**config.mk**
```make
export PLATFORM = ihp-sg13g2
export DESIGN_NAME = lfsr_gen
export DESIGN_NICKNAME = d
export VERILOG_FILES = /design/src/rtl/lfsr_pkg.sv /design/src/rtl/lfsr_step_comb.sv /design/src/rtl/lfsr_gen.sv
export SDC_FILE = /design/constraint.sdc
export NUM_CORES = 1
export LEC_CHECK = 0
export BUFFER_PORTS_ARGS = -buffer_cell sg13g2_buf_2
export CAP_MARGIN = 20
export CORE_ASPECT_RATIO = 0.75
export CORE_MARGIN = 30
export CORE_UTILIZATION = 51
export CTS_CLUSTER_SIZE = 5
export DETAILED_ROUTE_END_ITERATION = 7
export PLACE_DENSITY = 0.88
export SETUP_SLACK_MARGIN = 0.1
export SYNTH_ARGS = -nofsm -noshare
export SYNTH_HDL_FRONTEND = slang
export SYNTH_SLANG_ARGS = --single-unit
export TNS_END_PERCENT = 1
```
**constraint.sdc**
```tcl
create_clock -name clk -period 1.5 [get_ports clk]
set_input_delay 0.3 -clock clk [delete_from_list [all_inputs] [get_ports clk]]
set_output_delay 0.3 -clock clk [all_outputs]
set_load 0.02 [all_outputs]
```
**src/rtl/lfsr_pkg.sv**
```systemverilog
// Shared constants and helpers for the Galois LFSR generator.
package lfsr_pkg;

  localparam int MAX_W = 32;

  // Maximal-length Galois right-shift masks, indexed by width (4..32).
  // Bit i set means feedback is XORed into bit i.
  localparam logic [MAX_W-1:0] MAX_TAPS [4:32] = '{
    32'h0000000C, 32'h00000014, 32'h00000030, 32'h00000060,   // 4..7
    32'h000000B8, 32'h00000110, 32'h00000240, 32'h00000500,   // 8..11
    32'h00000E08, 32'h00001C80, 32'h00003802, 32'h00006000,   // 12..15
    32'h0000D008, 32'h00012000, 32'h00020400, 32'h00072000,   // 16..19
    32'h00090000, 32'h00140000, 32'h00300000, 32'h00420000,   // 20..23
    32'h00E10000, 32'h01200000, 32'h02000023, 32'h04000013,   // 24..27
    32'h09000000, 32'h14000000, 32'h20000029, 32'h48000000,   // 28..31
    32'h80200003                                              // 32
  };

  // Default tap mask for a given width; widths 2 and 3 have trivial
  // maximal masks, anything out of range yields zero.
  function automatic logic [MAX_W-1:0] default_taps(input int width);
    logic [MAX_W-1:0] t;
    t = '0;
    if (width == 2)                        t = 32'h3;
    else if (width == 3)                   t = 32'h6;
    else if (width >= 4 && width <= MAX_W) t = MAX_TAPS[width];
    return t;
  endfunction

  // One Galois right shift. Callers zero-extend narrower state/taps, so
  // the unused upper bits stay zero.
  function automatic logic [MAX_W-1:0] galois_shift(input logic [MAX_W-1:0] s,
                                                    input logic [MAX_W-1:0] t);
    return (s >> 1) ^ (s[0] ? t : '0);
  endfunction

endpackage

```
**src/rtl/lfsr_step_comb.sv**
```systemverilog
// Combinational STEPS-deep chain of Galois shifts.
module lfsr_step_comb
  import lfsr_pkg::*;
#(
  parameter int WIDTH = 8,
  parameter int STEPS = 1
) (
  input  logic [WIDTH-1:0] state_i,
  input  logic [WIDTH-1:0] taps_i,
  output logic [WIDTH-1:0] state_o
);

  logic [STEPS:0][MAX_W-1:0] chain;

  assign chain[0] = MAX_W'(state_i);

  // Unrolled shift chain: link i+1 is link i shifted once.
  for (genvar i = 0; i < STEPS; i++) begin : g_shift
    assign chain[i+1] = galois_shift(chain[i], MAX_W'(taps_i));
  end

  assign state_o = chain[STEPS][WIDTH-1:0];

  // Upper bits are always zero for narrow instances.
  if (WIDTH < MAX_W) begin : g_hi
    logic unused_hi;
    assign unused_hi = ^chain[STEPS][MAX_W-1:WIDTH];
  end

endmodule

```
**src/rtl/lfsr_gen.sv**
```systemverilog
// Seedable Galois LFSR with runtime taps, lock-up recovery and a period monitor.
module lfsr_gen
  import lfsr_pkg::*;
#(
  parameter int               WIDTH        = 8,
  parameter int               STEPS        = 1,
  parameter logic [WIDTH-1:0] TAPS_DEFAULT = WIDTH'(default_taps(WIDTH)),
  parameter logic [WIDTH-1:0] SEED_DEFAULT = WIDTH'(1),
  parameter int               CNT_W        = WIDTH
) (
  input  logic             clk,
  input  logic             rst_n,
  input  logic             step_en,
  input  logic             seed_we,
  input  logic [WIDTH-1:0] seed,
  input  logic             taps_we,
  input  logic [WIDTH-1:0] taps,
  output logic [WIDTH-1:0] state,
  output logic             out_bit,
  output logic             wrap,
  output logic [CNT_W-1:0] period_last,
  output logic             lockup
);

  logic [WIDTH-1:0] state_q, state_d;
  logic [WIDTH-1:0] taps_q, taps_d;
  logic [WIDTH-1:0] ref_q, ref_d;
  logic [CNT_W-1:0] cnt_q, cnt_d;
  logic [CNT_W-1:0] period_q, period_d;
  logic             wrap_q, wrap_d;
  logic             lockup_q, lockup_d;

  logic [WIDTH-1:0] next_state;
  logic [WIDTH-1:0] seed_val;

  // Next state always uses the taps currently held, so a same-cycle
  // taps write only affects later steps.
  lfsr_step_comb #(.WIDTH(WIDTH), .STEPS(STEPS)) u_step (
    .state_i (state_q),
    .taps_i  (taps_q),
    .state_o (next_state)
  );

  assign seed_val = (seed == '0) ? SEED_DEFAULT : seed;

  // Priority: seed load, then step (with zero-state recovery); else hold.
  always_comb begin
    state_d  = state_q;
    ref_d    = ref_q;
    cnt_d    = cnt_q;
    period_d = period_q;
    wrap_d   = 1'b0;
    lockup_d = 1'b0;
    taps_d   = taps_we ? taps : taps_q;
    if (seed_we) begin
      state_d = seed_val;
      ref_d   = seed_val;
      cnt_d   = '0;
    end else if (step_en) begin
      if (state_q == '0) begin
        state_d  = SEED_DEFAULT;
        ref_d    = SEED_DEFAULT;
        cnt_d    = '0;
        lockup_d = 1'b1;
      end else begin
        state_d = next_state;
        if (next_state == ref_q) begin
          wrap_d   = 1'b1;
          period_d = cnt_q + CNT_W'(1);
          cnt_d    = '0;
        end else begin
          cnt_d = cnt_q + CNT_W'(1);
        end
      end
    end
  end

  // Register bank with synchronous active-low reset.
  always_ff @(posedge clk) begin
    if (!rst_n) begin
      state_q  <= SEED_DEFAULT;
      taps_q   <= TAPS_DEFAULT;
      ref_q    <= SEED_DEFAULT;
      cnt_q    <= '0;
      period_q <= '0;
      wrap_q   <= 1'b0;
      lockup_q <= 1'b0;
    end else begin
      state_q  <= state_d;
      taps_q   <= taps_d;
      ref_q    <= ref_d;
      cnt_q    <= cnt_d;
      period_q <= period_d;
      wrap_q   <= wrap_d;
      lockup_q <= lockup_d;
    end
  end

  assign state       = state_q;
  assign out_bit     = state_q[0];
  assign wrap        = wrap_q;
  assign period_last = period_q;
  assign lockup      = lockup_q;

endmodule

```
==> out/metrics.csv, run 1 <==
stage;metric;value;unit
synth;fraction of the yosys area taken by sequential cells;0.482;
synth;top flip-flop cell by instance count after synthesis;sg13g2_dfrbpq_1;
sta;Total Neg Setup Slack;0;ns
detailed_routing;number of detailed-route iterations in the first pass;4;
global_route;vias in the first global route;2158;
sta;max-fanout violation count;0;
place;IO Port Bufs;39;
floorplanning;count of standard-cell rows;20;
sta;Fmax;741;MHz
floorplanning;Starting Density;0.537;
final_layout;fraction of layout cells with a size suffix above 1;0.170;
critical_path;worst setup path endpoint;period_last[3]$_SDFFE_PN0P_;
run;number of max-cap violations;0;
clocking;clock latency at the later pin of the worst-skew pair;0.23;ns
detailed_routing;final routed wire length divided by cell count;23.1;um
floorplanning;core region area;0.00795;mm2
min_path;Worst Hold Path Cells;3;
power_and_ir_drop;leakage power;0.197;uW
place;final weighted congestion in routability-driven placement;0.503;
detailed_routing;Routed WL;8580;um
sta;worst-case hold slack;0.247;ns
clocking;post-CTS clock slew at the launch and capture registers of the worst setup and hold paths;0.05;ns
global_route;number of antenna violations at the first check in global routing;0;
detailed_routing;antenna viol nets, final;0;
final_layout;top library cells by usage in the layout, fill and taps aside;sg13g2_tiehi, sg13g2_buf_2, sg13g2_dfrbpq_1, sg13g2_nand2_1, sg13g2_a21oi_1;
critical_path;launching point of the worst reg2reg path;state[0]$_SDFFE_PN1P_;
place;placed wire-length estimate;6900;um
detailed_routing;via density per instance;5.71;
final_layout;ANT cells;0;
synth;Post-Syn Instances;267;
floorplanning;Top-Level Pins;40;
critical_path;largest fanout on the critical path;8;
clocking;number of levels the H-tree was split into;3;
synth;synthesized area;0.00427;mm2
global_route;first-pass GRT wire length;13200;um
sta;worst slew slack as a fraction of its limit;0.868;
sta;Finish-stage setup viols;0;
floorplanning;DIE AREA;0.0231;mm2
clocking;library cell used as clock root buffer;sg13g2_buf_4;
sta;setup repair after global routing missed its margin;no;
synth;number of register bits inferred by synthesis;42;
detailed_routing;Via Count;2118;
critical_path;kind of end point of the critical path;flip-flop;
global_route;global route total overflow;0;
sta;transition time at the pin with the least slew margin;0.331;ns
floorplanning;Die X-Extent;166;um
final_layout;Layout Utilization;0.648;
sta;Pins Over Slew Limit;0;
sta;Hold Vio Cnt, Final;0;
critical_path;data arrival at the endpoint of the critical path;1.46;ns
clocking;TritonCTS clock tree;done;
detailed_routing;Remaining DRCs;0;
clocking;maximum buffer depth of the clock tree;2;
sta;worst clock skew on the final layout;0.00680;ns
power_and_ir_drop;areal power density over the cells;446;mW/mm2
clocking;TritonCTS Buffers;9;
critical_path;startpoint type of the worst setup path;flip-flop;
power_and_ir_drop;worst ir drop on vdd;4.02;mV
critical_path;critical register-to-register path endpoint;period_last[3]$_SDFFE_PN0P_;
sta;final worst path period share;0.899;
detailed_routing;routed length on Metal2;4370;um
status;status;finished clean;
global_route;maximum number of pins on one net before global-route repair;9;
final_layout;final net count;388;
global_route;overall global routing resource usage;0.0499;
critical_path;first element of the critical path;state[0]$_SDFFE_PN1P_;
synth;syn_area_per_cell;16.0;um2
final_layout;relative area change from synthesis to final layout;20.6;%
min_path;class of the most critical hold timing path;in -> reg;
detailed_routing;Metal3 Routed Length;3710;um
synth;number of different library cells in the post-synthesis netlist;29;
critical_path;setup slack, reg-to-reg;0.15;ns
floorplanning;tap cell count;0;
critical_path;number of cells on the worst reg-to-reg path;8;
sta;minimum period implied by the final worst setup slack;1.35;ns
critical_path;worst endpoint required time;1.61;ns
power_and_ir_drop;Final Power;2300;uW
critical_path;critical path type;reg -> reg;
detailed_routing;Starting DRT DRC Count;159;
detailed_routing;sum of Metal4 wire segment lengths after detailed routing;453;um
clocking;CTS sink cnt;42;
synth;Yosys Warn Count;1;
floorplanning;Chip Height;139;um
critical path, stage by stage (launching register included):
cell and delay, ns:
sg13g2_dfrbpq_2 0.22, sg13g2_buf_4 0.12, sg13g2_nand2_2 0.07, sg13g2_xor2_1 0.10
sg13g2_o21ai_1 0.07, sg13g2_or3_2 0.23, sg13g2_nor3_2 0.12, sg13g2_buf_8 0.12
sg13g2_mux2_1 0.16
worst min-delay path by stage:
stage,from,to
2_1_floorplan,ref_q[5]$_SDFFE_PN0P_,ref_q[5]$_SDFFE_PN0P_
3_3_place_gp,ref_q[6]$_SDFFE_PN0P_,ref_q[6]$_SDFFE_PN0P_
3_5_place_dp,ref_q[5]$_SDFFE_PN0P_,ref_q[5]$_SDFFE_PN0P_
4_1_cts,taps[1],taps_q[1]$_SDFFE_PN0P_
5_1_grt,taps[6],taps_q[6]$_SDFFE_PN0P_
6_report,taps[2],taps_q[2]$_SDFFE_PN0P_
state kept, by name (all words and copies together), names as in the netlist:
name         cells
cnt_q            8
lockup           1
period_last      8
ref_q            8
state            8
taps_q           8
wrap             1
metal layers:
metal | global-route usage | share of wire
Metal2 | 0.125 | 0.51
Metal4 | 0.00135 | 0.053
Metal3 | 0.0788 | 0.43
Metal5 | 0 | 0.0058
power by group:
part | internal [uW] | switching (uW)
combinational | 99.6 | 140
clock | 232 | 247
sequential | 1550 | 31.7
kinds of logic after synthesis:
| logic type | count (synthesis) | share of synthesized area |
|---|---|---|
| AND/OR/NAND/NOR | 131 | 0.271 |
| AO/OA/AOI/OAI | 44 | 0.0947 |
| flip-flops | 42 | 0.482 |
| XOR/XNOR | 20 | 0.0680 |
| buffers and inverters | 20 | 0.0442 |
| multiplexers | 9 | 0.0383 |
| other | 1 | 0.00170 |
repair_timing:
action,in CTS,in global routing
gates resized for setup,3,7
hold buffers,0,0
hold endpoints to repair,0,0
pin swaps,0,1
endpoints found under the setup margin,8,16
setup buffers,0,1
final cells by class:
cell class                      count  area (um2)
Clock buffer                        9         131
Clock inverter                      6        32.7
Fill cell                         423        2800
Inverter                            6        32.7
Multi-Input combinational cell    204        2040
Sequential cell                    42        2060
Tie cell                           42         305
Timing Repair Buffer               62         550
cell usage after synthesis (2+ instances only):
library cell	n	area [um2]
sg13g2_a21oi_1	32	290
sg13g2_a22oi_1	3	32.5
sg13g2_and2_1	11	99.8
sg13g2_and3_1	3	38.1
sg13g2_and4_1	2	29.0
sg13g2_buf_1	12	87.1
sg13g2_dfrbpq_1	42	2060
sg13g2_inv_1	6	32.7
sg13g2_mux2_1	9	163
sg13g2_nand2_1	34	247
sg13g2_nand2b_1	17	154
sg13g2_nand3_1	8	72.6
sg13g2_nand4_1	4	43.5
sg13g2_nor2_1	18	131
sg13g2_nor2b_1	3	27.2
sg13g2_nor3_1	12	109
sg13g2_nor4_1	10	109
sg13g2_o21ai_1	9	81.6
sg13g2_or2_1	4	36.3
sg13g2_xnor2_1	5	72.6
sg13g2_xor2_1	15	218
per-stage QoR:
stage | cells | worst slack, ns | instance area [um2]
2_1_floorplan | 308 | 0.0236 | 4570
3_3_place_gp | 355 | 0.124 | 4930
3_5_place_dp | 355 | 0.0542 | 4930
4_1_cts | 370 | 0.107 | 5110
5_1_grt | 371 | 0.0765 | 5150
6_report | 371 | 0.151 | 5150
(Power assumes the default switching activity.)
==> inputs of run 2 (changes only) <==
CORE_UTILIZATION = 53   (was 51)
CTS_BUF_LIST = sg13g2_buf_2   (was unset)
PLACE_DENSITY = 0.91   (was 0.88)
==> out/metrics.csv, run 2 (same netlist as run 1, synthesis figures left out) <==
stage;metric;value;unit
status;status;finished clean;
final_layout;fill cell instance count of the final layout;398;
min_path;Worst Hold Path Cells;3;
clocking;maximum buffer depth of the clock tree;2;
final_layout;leading cell type in the layout, fill and taps excluded;sg13g2_buf_2;
sta;worst clock skew on the final layout;0.00755;ns
critical_path;largest fanout on the critical path;8;
floorplanning;core region area;0.00780;mm2
sta;worst slew slack as a fraction of its limit;0.865;
floorplanning;DIE AREA;0.0225;mm2
final_layout;relative area change from synthesis to final layout;20.0;%
global_route;first-pass GRT wire length;13600;um
global_route;vias in the first global route;2181;
run;number of max-cap violations;0;
global_route;number of antenna violations at the first check in global routing;0;
clocking;number of levels the H-tree was split into;3;
sta;setup repair after global routing missed its margin;yes;
sta;minimum period implied by the final worst setup slack;1.37;ns
sta;Fmax;729;MHz
critical_path;worst endpoint required time;1.64;ns
final_layout;total area of multi-input combinational cells;0.00205;mm2
sta;final setup margin;0.128;ns
clocking;TritonCTS clock tree;done;
place;final weighted congestion in routability-driven placement;0.504;
place;placed wire-length estimate;6970;um
sta;final worst path period share;0.915;
critical_path;setup slack, reg-to-reg;0.13;ns
detailed_routing;Remaining DRCs;0;
final_layout;final net count;390;
final_layout;fraction of layout cells with a size suffix above 1;0.166;
final_layout;sequential standard cell area;0.00206;mm2
sta;Pins Over Slew Limit;0;
detailed_routing;Via Count;2117;
power_and_ir_drop;areal power density over the cells;427;mW/mm2
floorplanning;tap cell count;0;
global_route;overall global routing resource usage;0.0538;
clocking;clock latency at the later pin of the worst-skew pair;0.26;ns
final_layout;ANT cells;0;
clocking;post-CTS clock slew at the launch and capture registers of the worst setup and hold paths;0.07;ns
clocking;CTS sink cnt;42;
critical_path;critical register-to-register path endpoint;cnt_q[5]$_SDFFE_PP0P_;
min_path;class of the most critical hold timing path;in -> reg;
global_route;global route total overflow;0;
critical_path;first element of the critical path;state[0]$_SDFFE_PN1P_;
global_route;maximum number of pins on one net before global-route repair;9;
detailed_routing;final routed wire length divided by cell count;23.6;um
final_layout;top library cells by usage in the layout, fill and taps aside;sg13g2_buf_2, sg13g2_tiehi, sg13g2_dfrbpq_1, sg13g2_nand2_1, sg13g2_a21oi_1;
detailed_routing;antenna viol nets, final;0;
critical_path;number of cells on the worst reg-to-reg path;8;
power_and_ir_drop;worst ir drop on vdd;4.22;mV
clocking;TritonCTS Buffers;9;
detailed_routing;via density per instance;5.68;
critical_path;kind of end point of the critical path;flip-flop;
clocking;Hold Buf Count CTS;0;
detailed_routing;Routed WL;8820;um
detailed_routing;number of detailed-route iterations in the first pass;4;
floorplanning;count of standard-cell rows;20;
critical_path;launching point of the worst reg2reg path;state[0]$_SDFFE_PN1P_;
sta;Hold Vio Cnt, Final;0;
clocking;library cell used as clock root buffer;sg13g2_buf_2;
critical_path;critical path type;reg -> reg;
floorplanning;Chip Height;138;um
sta;max-fanout violation count;0;
sta;Finish-stage setup viols;0;
power_and_ir_drop;leakage power;0.192;uW
floorplanning;Top-Level Pins;40;
place;pre-CTS setup slack;0.0661;ns
sta;Total Neg Setup Slack;0;ns
sta;transition time at the pin with the least slew margin;0.339;ns
detailed_routing;Starting DRT DRC Count;138;
place;IO Port Bufs;39;
critical_path;startpoint type of the worst setup path;flip-flop;
critical_path;worst setup path endpoint;cnt_q[5]$_SDFFE_PP0P_;
floorplanning;Starting Density;0.547;
critical_path;data arrival at the endpoint of the critical path;1.51;ns
floorplanning;Die X-Extent;164;um
## run 2: cell types whose count changed in the layout (fill, tap and decap cells not counted)
cell	before	now
sg13g2_buf_1	18	21
sg13g2_buf_2	42	50
sg13g2_buf_4	10	1
sg13g2_or3_2	1	0
sg13g2_or3_1	0	1
sg13g2_nor4_1	10	9
sg13g2_nor4_2	0	1
## run 2: final cells by class
type | instances | share of cell area
Clock buffer | 9 | 0.0159
Sequential cell | 42 | 0.402
Tie cell | 42 | 0.0595
Clock inverter | 6 | 0.00638
Multi-Input combinational cell | 204 | 0.400
Timing Repair Buffer | 64 | 0.110
Inverter | 6 | 0.00638
## run 2: how the worst min path moves through the flow
stage,from,to,slack (ns)
final,taps[1],taps_q[1]$_SDFFE_PN0P_,0.21
after CTS,taps[1],taps_q[1]$_SDFFE_PN0P_,0.20
after global placement,ref_q[3]$_SDFFE_PN0P_,ref_q[3]$_SDFFE_PN0P_,0.30
after floorplan,ref_q[5]$_SDFFE_PN0P_,ref_q[5]$_SDFFE_PN0P_,0.29
after detailed placement,ref_q[5]$_SDFFE_PN0P_,ref_q[5]$_SDFFE_PN0P_,0.31
after global routing,taps[1],taps_q[1]$_SDFFE_PN0P_,0.18
## run 2: worst max-delay path, stage by stage, from the launching register on
cell,delay [ns]
sg13g2_dfrbpq_2,0.24
sg13g2_buf_1,0.09
sg13g2_nand2_1,0.10
sg13g2_nand2_1,0.07
sg13g2_and4_1,0.17
sg13g2_nand4_1,0.13
sg13g2_buf_1,0.16
sg13g2_nor3_2,0.19
sg13g2_nor4_2,0.09
## run 2: timing repair
item	4_1_cts	5_1_grt
setup endpoints to repair	9	16
pin swaps	1	1
gates resized for setup	1	9
cloned	0	0
setup buffers	1	2
## run 2: metal layers
layer	GRT usage	wire length, um	share of wire
Metal4	0.000585	368	0.042
Metal2	0.132	4500	0.51
Metal5	0	0	0
Metal3	0.0871	3950	0.45
## run 2: power by group
| part | total [uW] | internal, uW | switching [uW] |
|---|---|---|---|
| clock | 373 | 130 | 243 |
| combinational | 243 | 100 | 143 |
| sequential | 1570 | 1540 | 32.7 |
## run 2: metrics by stage
| stage | hold slack (ns) | std cells | utilization | power (uW) | cell area (um2) |
|---|---|---|---|---|---|
| after floorplan | 0.286 | 308 | - | 1750 | 4570 |
| after global placement | 0.299 | 355 | 0.632 | 1810 | 4930 |
| after detailed placement | 0.310 | 355 | 0.632 | 1820 | 4930 |
| after CTS | 0.196 | 371 | 0.648 | 2180 | 5060 |
| after global routing | 0.180 | 373 | 0.657 | 2260 | 5120 |
| final | 0.206 | 373 | 0.657 | 2190 | 5120 |
==> inputs of run 3 (changes only) <==
CORE_UTILIZATION = 52   (was 53)
CTS_CLUSTER_DIAMETER = 120   (was unset)
PLACE_DENSITY = 0.9   (was 0.91)
SYNTH_HIERARCHICAL = 1   (was unset)
==> out/metrics.csv, run 3 <==
stage;metric;value;unit
critical_path;data arrival at the endpoint of the critical path;1.59;ns
synth;number of register bits inferred by synthesis;42;
sta;transition time at the pin with the least slew margin;0.337;ns
clocking;maximum buffer depth of the clock tree;2;
sta;Hold Vio Cnt, Final;0;
synth;number of different library cells in the post-synthesis netlist;27;
detailed_routing;Via Count;1869;
synth;synthesized area;0.00390;mm2
floorplanning;Chip Height;135;um
detailed_routing;routed length on Metal2;4160;um
global_route;number of antenna violations at the first check in global routing;0;
clocking;CTS sink cnt;42;
place;IO Port Bufs;39;
global_route;Metal3 track demand over resource in global routing;0.0812;
detailed_routing;via density per instance;5.61;
critical_path;stage delay of the slowest cell on the critical path;0.24;ns
place;Placed Area;0.00458;mm2
synth;fraction of the yosys area taken by sequential cells;0.527;
floorplanning;count of standard-cell rows;19;
floorplanning;Top-Level Pins;40;
min_path;class of the most critical hold timing path;in -> reg;
final_layout;filler-free cell count of the finished design;333;
critical_path;series of cell instances along the critical path;buf_8, nand2_1, xnor2_1, xor2_1, nor4_2, and4_2, buf_2, nand3_1, o21ai_1;
global_route;vias in the first global route;1837;
sta;Pins Over Slew Limit;0;
synth;share of Yosys cell area claimed by the top area cell type;0.527;
power_and_ir_drop;worst ir drop on vdd;5.69;mV
clocking;number of levels the H-tree was split into;3;
sta;minimum period implied by the final worst setup slack;1.45;ns
sta;Fmax;687;MHz
critical_path;critical-path cell with the highest stage delay;sg13g2_and4_2;
place;final weighted congestion in routability-driven placement;0.511;
run;number of max-cap violations;0;
detailed_routing;Remaining DRCs;0;
final_layout;fraction of layout cells with a size suffix above 1;0.177;
detailed_routing;sum of Metal4 wire segment lengths after detailed routing;272;um
detailed_routing;final routed wire length divided by cell count;23.7;um
clocking;post-CTS clock slew at the launch and capture registers of the worst setup and hold paths;0.08;ns
place;Placed Cells incl. Taps;312;
global_route;maximum number of pins on one net before global-route repair;9;
synth;Post-Syn Instances;227;
global_route;fraction of Metal4 tracks used by global routing;0;
power_and_ir_drop;Final Power;2200;uW
synth;cell types occupying the most area after synthesis;sg13g2_dfrbpq_1, sg13g2_nand2_1, sg13g2_xnor2_1;
floorplanning;Starting Density;0.547;
floorplanning;DIE AREA;0.0216;mm2
critical_path;category of cells accounting for the largest share of critical-path delay;simple AND/OR/NAND/NOR gates;
sta;max-fanout violation count;0;
global_route;layer carrying the most global-route usage;Metal2;
clocking;library cell used as clock root buffer;sg13g2_buf_2;
sta;setup repair after global routing missed its margin;yes;
floorplanning;tap cell count;0;
detailed_routing;antenna viol nets, final;0;
critical_path;number of cells on the worst reg-to-reg path;9;
sta;Finish-stage setup viols;0;
clocking;Hold Buf Count CTS;0;
clocking;clock latency at the later pin of the worst-skew pair;0.27;ns
critical_path;Buf+Inv Stages, Crit Path;2;
final_layout;fill cell instance count of the final layout;363;
detailed_routing;Metal3 Routed Length;3450;um
min_path;Worst Hold Path Cells;3;
clocking;TritonCTS clock tree;done;
sta;final worst path period share;0.970;
final_layout;final net count;349;
floorplanning;Die X-Extent;160;um
synth;Commonest cells post-synth;sg13g2_dfrbpq_1, sg13g2_nand2_1, sg13g2_and2_1, sg13g2_nor2b_1;
detailed_routing;Starting DRT DRC Count;124;
synth;Yosys Warn Count;4;
final_layout;ANT cells;0;
sta;worst clock skew on the final layout;0.0176;ns
synth;top flip-flop cell by instance count after synthesis;sg13g2_dfrbpq_1;
detailed_routing;Routed WL;7880;um
synth;library cell occupying the most area in the post-synthesis netlist;sg13g2_dfrbpq_1;
global_route;overall global routing resource usage;0.0501;
critical_path;startpoint type of the worst setup path;flip-flop;
sta;worst-case hold slack;0.226;ns
sta;worst slew slack as a fraction of its limit;0.865;
final_layout;top library cells by usage in the layout, fill and taps aside;sg13g2_buf_2, sg13g2_tiehi, sg13g2_dfrbpq_1, sg13g2_nand2_1, sg13g2_buf_1;
global_route;global route total overflow;0;
power_and_ir_drop;areal power density over the cells;461;mW/mm2
final_layout;relative area change from synthesis to final layout;22.2;%
status;status;finished clean;
synth;syn_area_per_cell;17.2;um2
power_and_ir_drop;leakage power;0.170;uW
clocking;TritonCTS Buffers;9;
critical_path;largest fanout on the critical path;8;
critical_path;count of cell instances traversed by the critical path;9;
place;placed wire-length estimate;6240;um
critical_path;kind of end point of the critical path;flip-flop;
critical_path;critical path type;reg -> reg;
synth;most frequent cell after synthesis;sg13g2_dfrbpq_1;
final_layout;cell area after layout;0.00477;mm2
global_route;first-pass GRT wire length;11900;um
final_layout;leading cell type in the layout, fill and taps excluded;sg13g2_buf_2;
critical_path;worst endpoint required time;1.63;ns
detailed_routing;number of detailed-route iterations in the first pass;4;
global_route;GR Metal2 Demand/Resource;0.125;
floorplanning;core region area;0.00714;mm2
run 3: cell count changes after synthesis, moves of 5 or more:
cell / previous run / this run
sg13g2_a221oi_1: 0 / 7
sg13g2_nand3_1: 8 / 14
sg13g2_a21oi_1: 32 / 14
sg13g2_and2_1: 11 / 17
sg13g2_nand2_1: 34 / 26
sg13g2_nor4_1: 10 / 3
sg13g2_nor2_1: 18 / 13
sg13g2_xnor2_1: 5 / 11
sg13g2_xor2_1: 15 / 9
sg13g2_nor3_1: 12 / 3
sg13g2_nand2b_1: 17 / 4
sg13g2_nor2b_1: 3 / 16
run 3: per-layer routing:
layer,up-vias,part of all wire
Metal1,965,-
Metal5,-,0
Metal2,847,0.53
Metal3,57,0.44
Metal4,0,0.035
run 3: worst paths after layout:
path,from,slack (ns),end
setup / recovery,state[0]$_SDFFE_PN1P_,0.05,period_last[2]$_SDFFE_PN0P_
hold / removal,taps[4],0.23,taps_q[4]$_SDFFE_PN1P_
setup reg to reg,state[0]$_SDFFE_PN1P_,0.05,period_last[2]$_SDFFE_PN0P_
hold reg to reg,period_last[6]$_SDFFE_PN0P_,0.30,period_last[6]$_SDFFE_PN0P_
run 3: power by group:
group          internal (uW)  switching, uW
Clock                    143            261
Combinational            101            129
Sequential              1540           25.8
Total                   1780            416
run 3: final cells by class:
cell class / count / area [um2] / share of cell area
timing repair buffer: 60 / 532 / 0.111
multi-input combinational: 168 / 1720 / 0.361
inverter: 5 / 27.2 / 0.00571
sequential: 42 / 2060 / 0.432
clock buffer: 10 / 90.7 / 0.0190
tie: 42 / 305 / 0.0639
clock inverter: 6 / 32.7 / 0.00685
run 3: cell families after synthesis:
kind of cell              after synthesis  synth area share
DFF                                    42             0.527
other                                   1           0.00186
buffers and inverters                  16            0.0353
AOI/OAI and AO/OA                      39             0.104
xor gates and xnor gates               20            0.0744
and+or+nand+nor                       104             0.235
muxes                                   5            0.0232
run 3: worst reg2reg max path, stage delays in order (launching register included):
cell             delay [ns]
sg13g2_dfrbpq_2        0.22
sg13g2_buf_8           0.09
sg13g2_nand2_1         0.06
sg13g2_xnor2_1         0.14
sg13g2_xor2_1          0.14
sg13g2_nor4_2          0.18
sg13g2_and4_2          0.24
sg13g2_buf_2           0.11
sg13g2_nand3_1         0.09
sg13g2_o21ai_1         0.07
run 3: per-stage QoR:
step / utilization / setup WS, ns / TNS (ns)
final: 0.668 / 0.0452 / 0
after global routing: 0.668 / -0.0297 / -0.117
after CTS: 0.662 / 0.0806 / 0
after detailed placement: 0.642 / 0.0195 / 0
after global placement: 0.642 / 0.106 / 0
after floorplan: - / 0.168 / 0
run 3: what timing repair did:
item / in CTS / in global routing
endpoints found under the setup margin: 11 / 30
setup buffers: 1 / 4
pin swaps: 3 / 11
resized for setup: 3 / 3
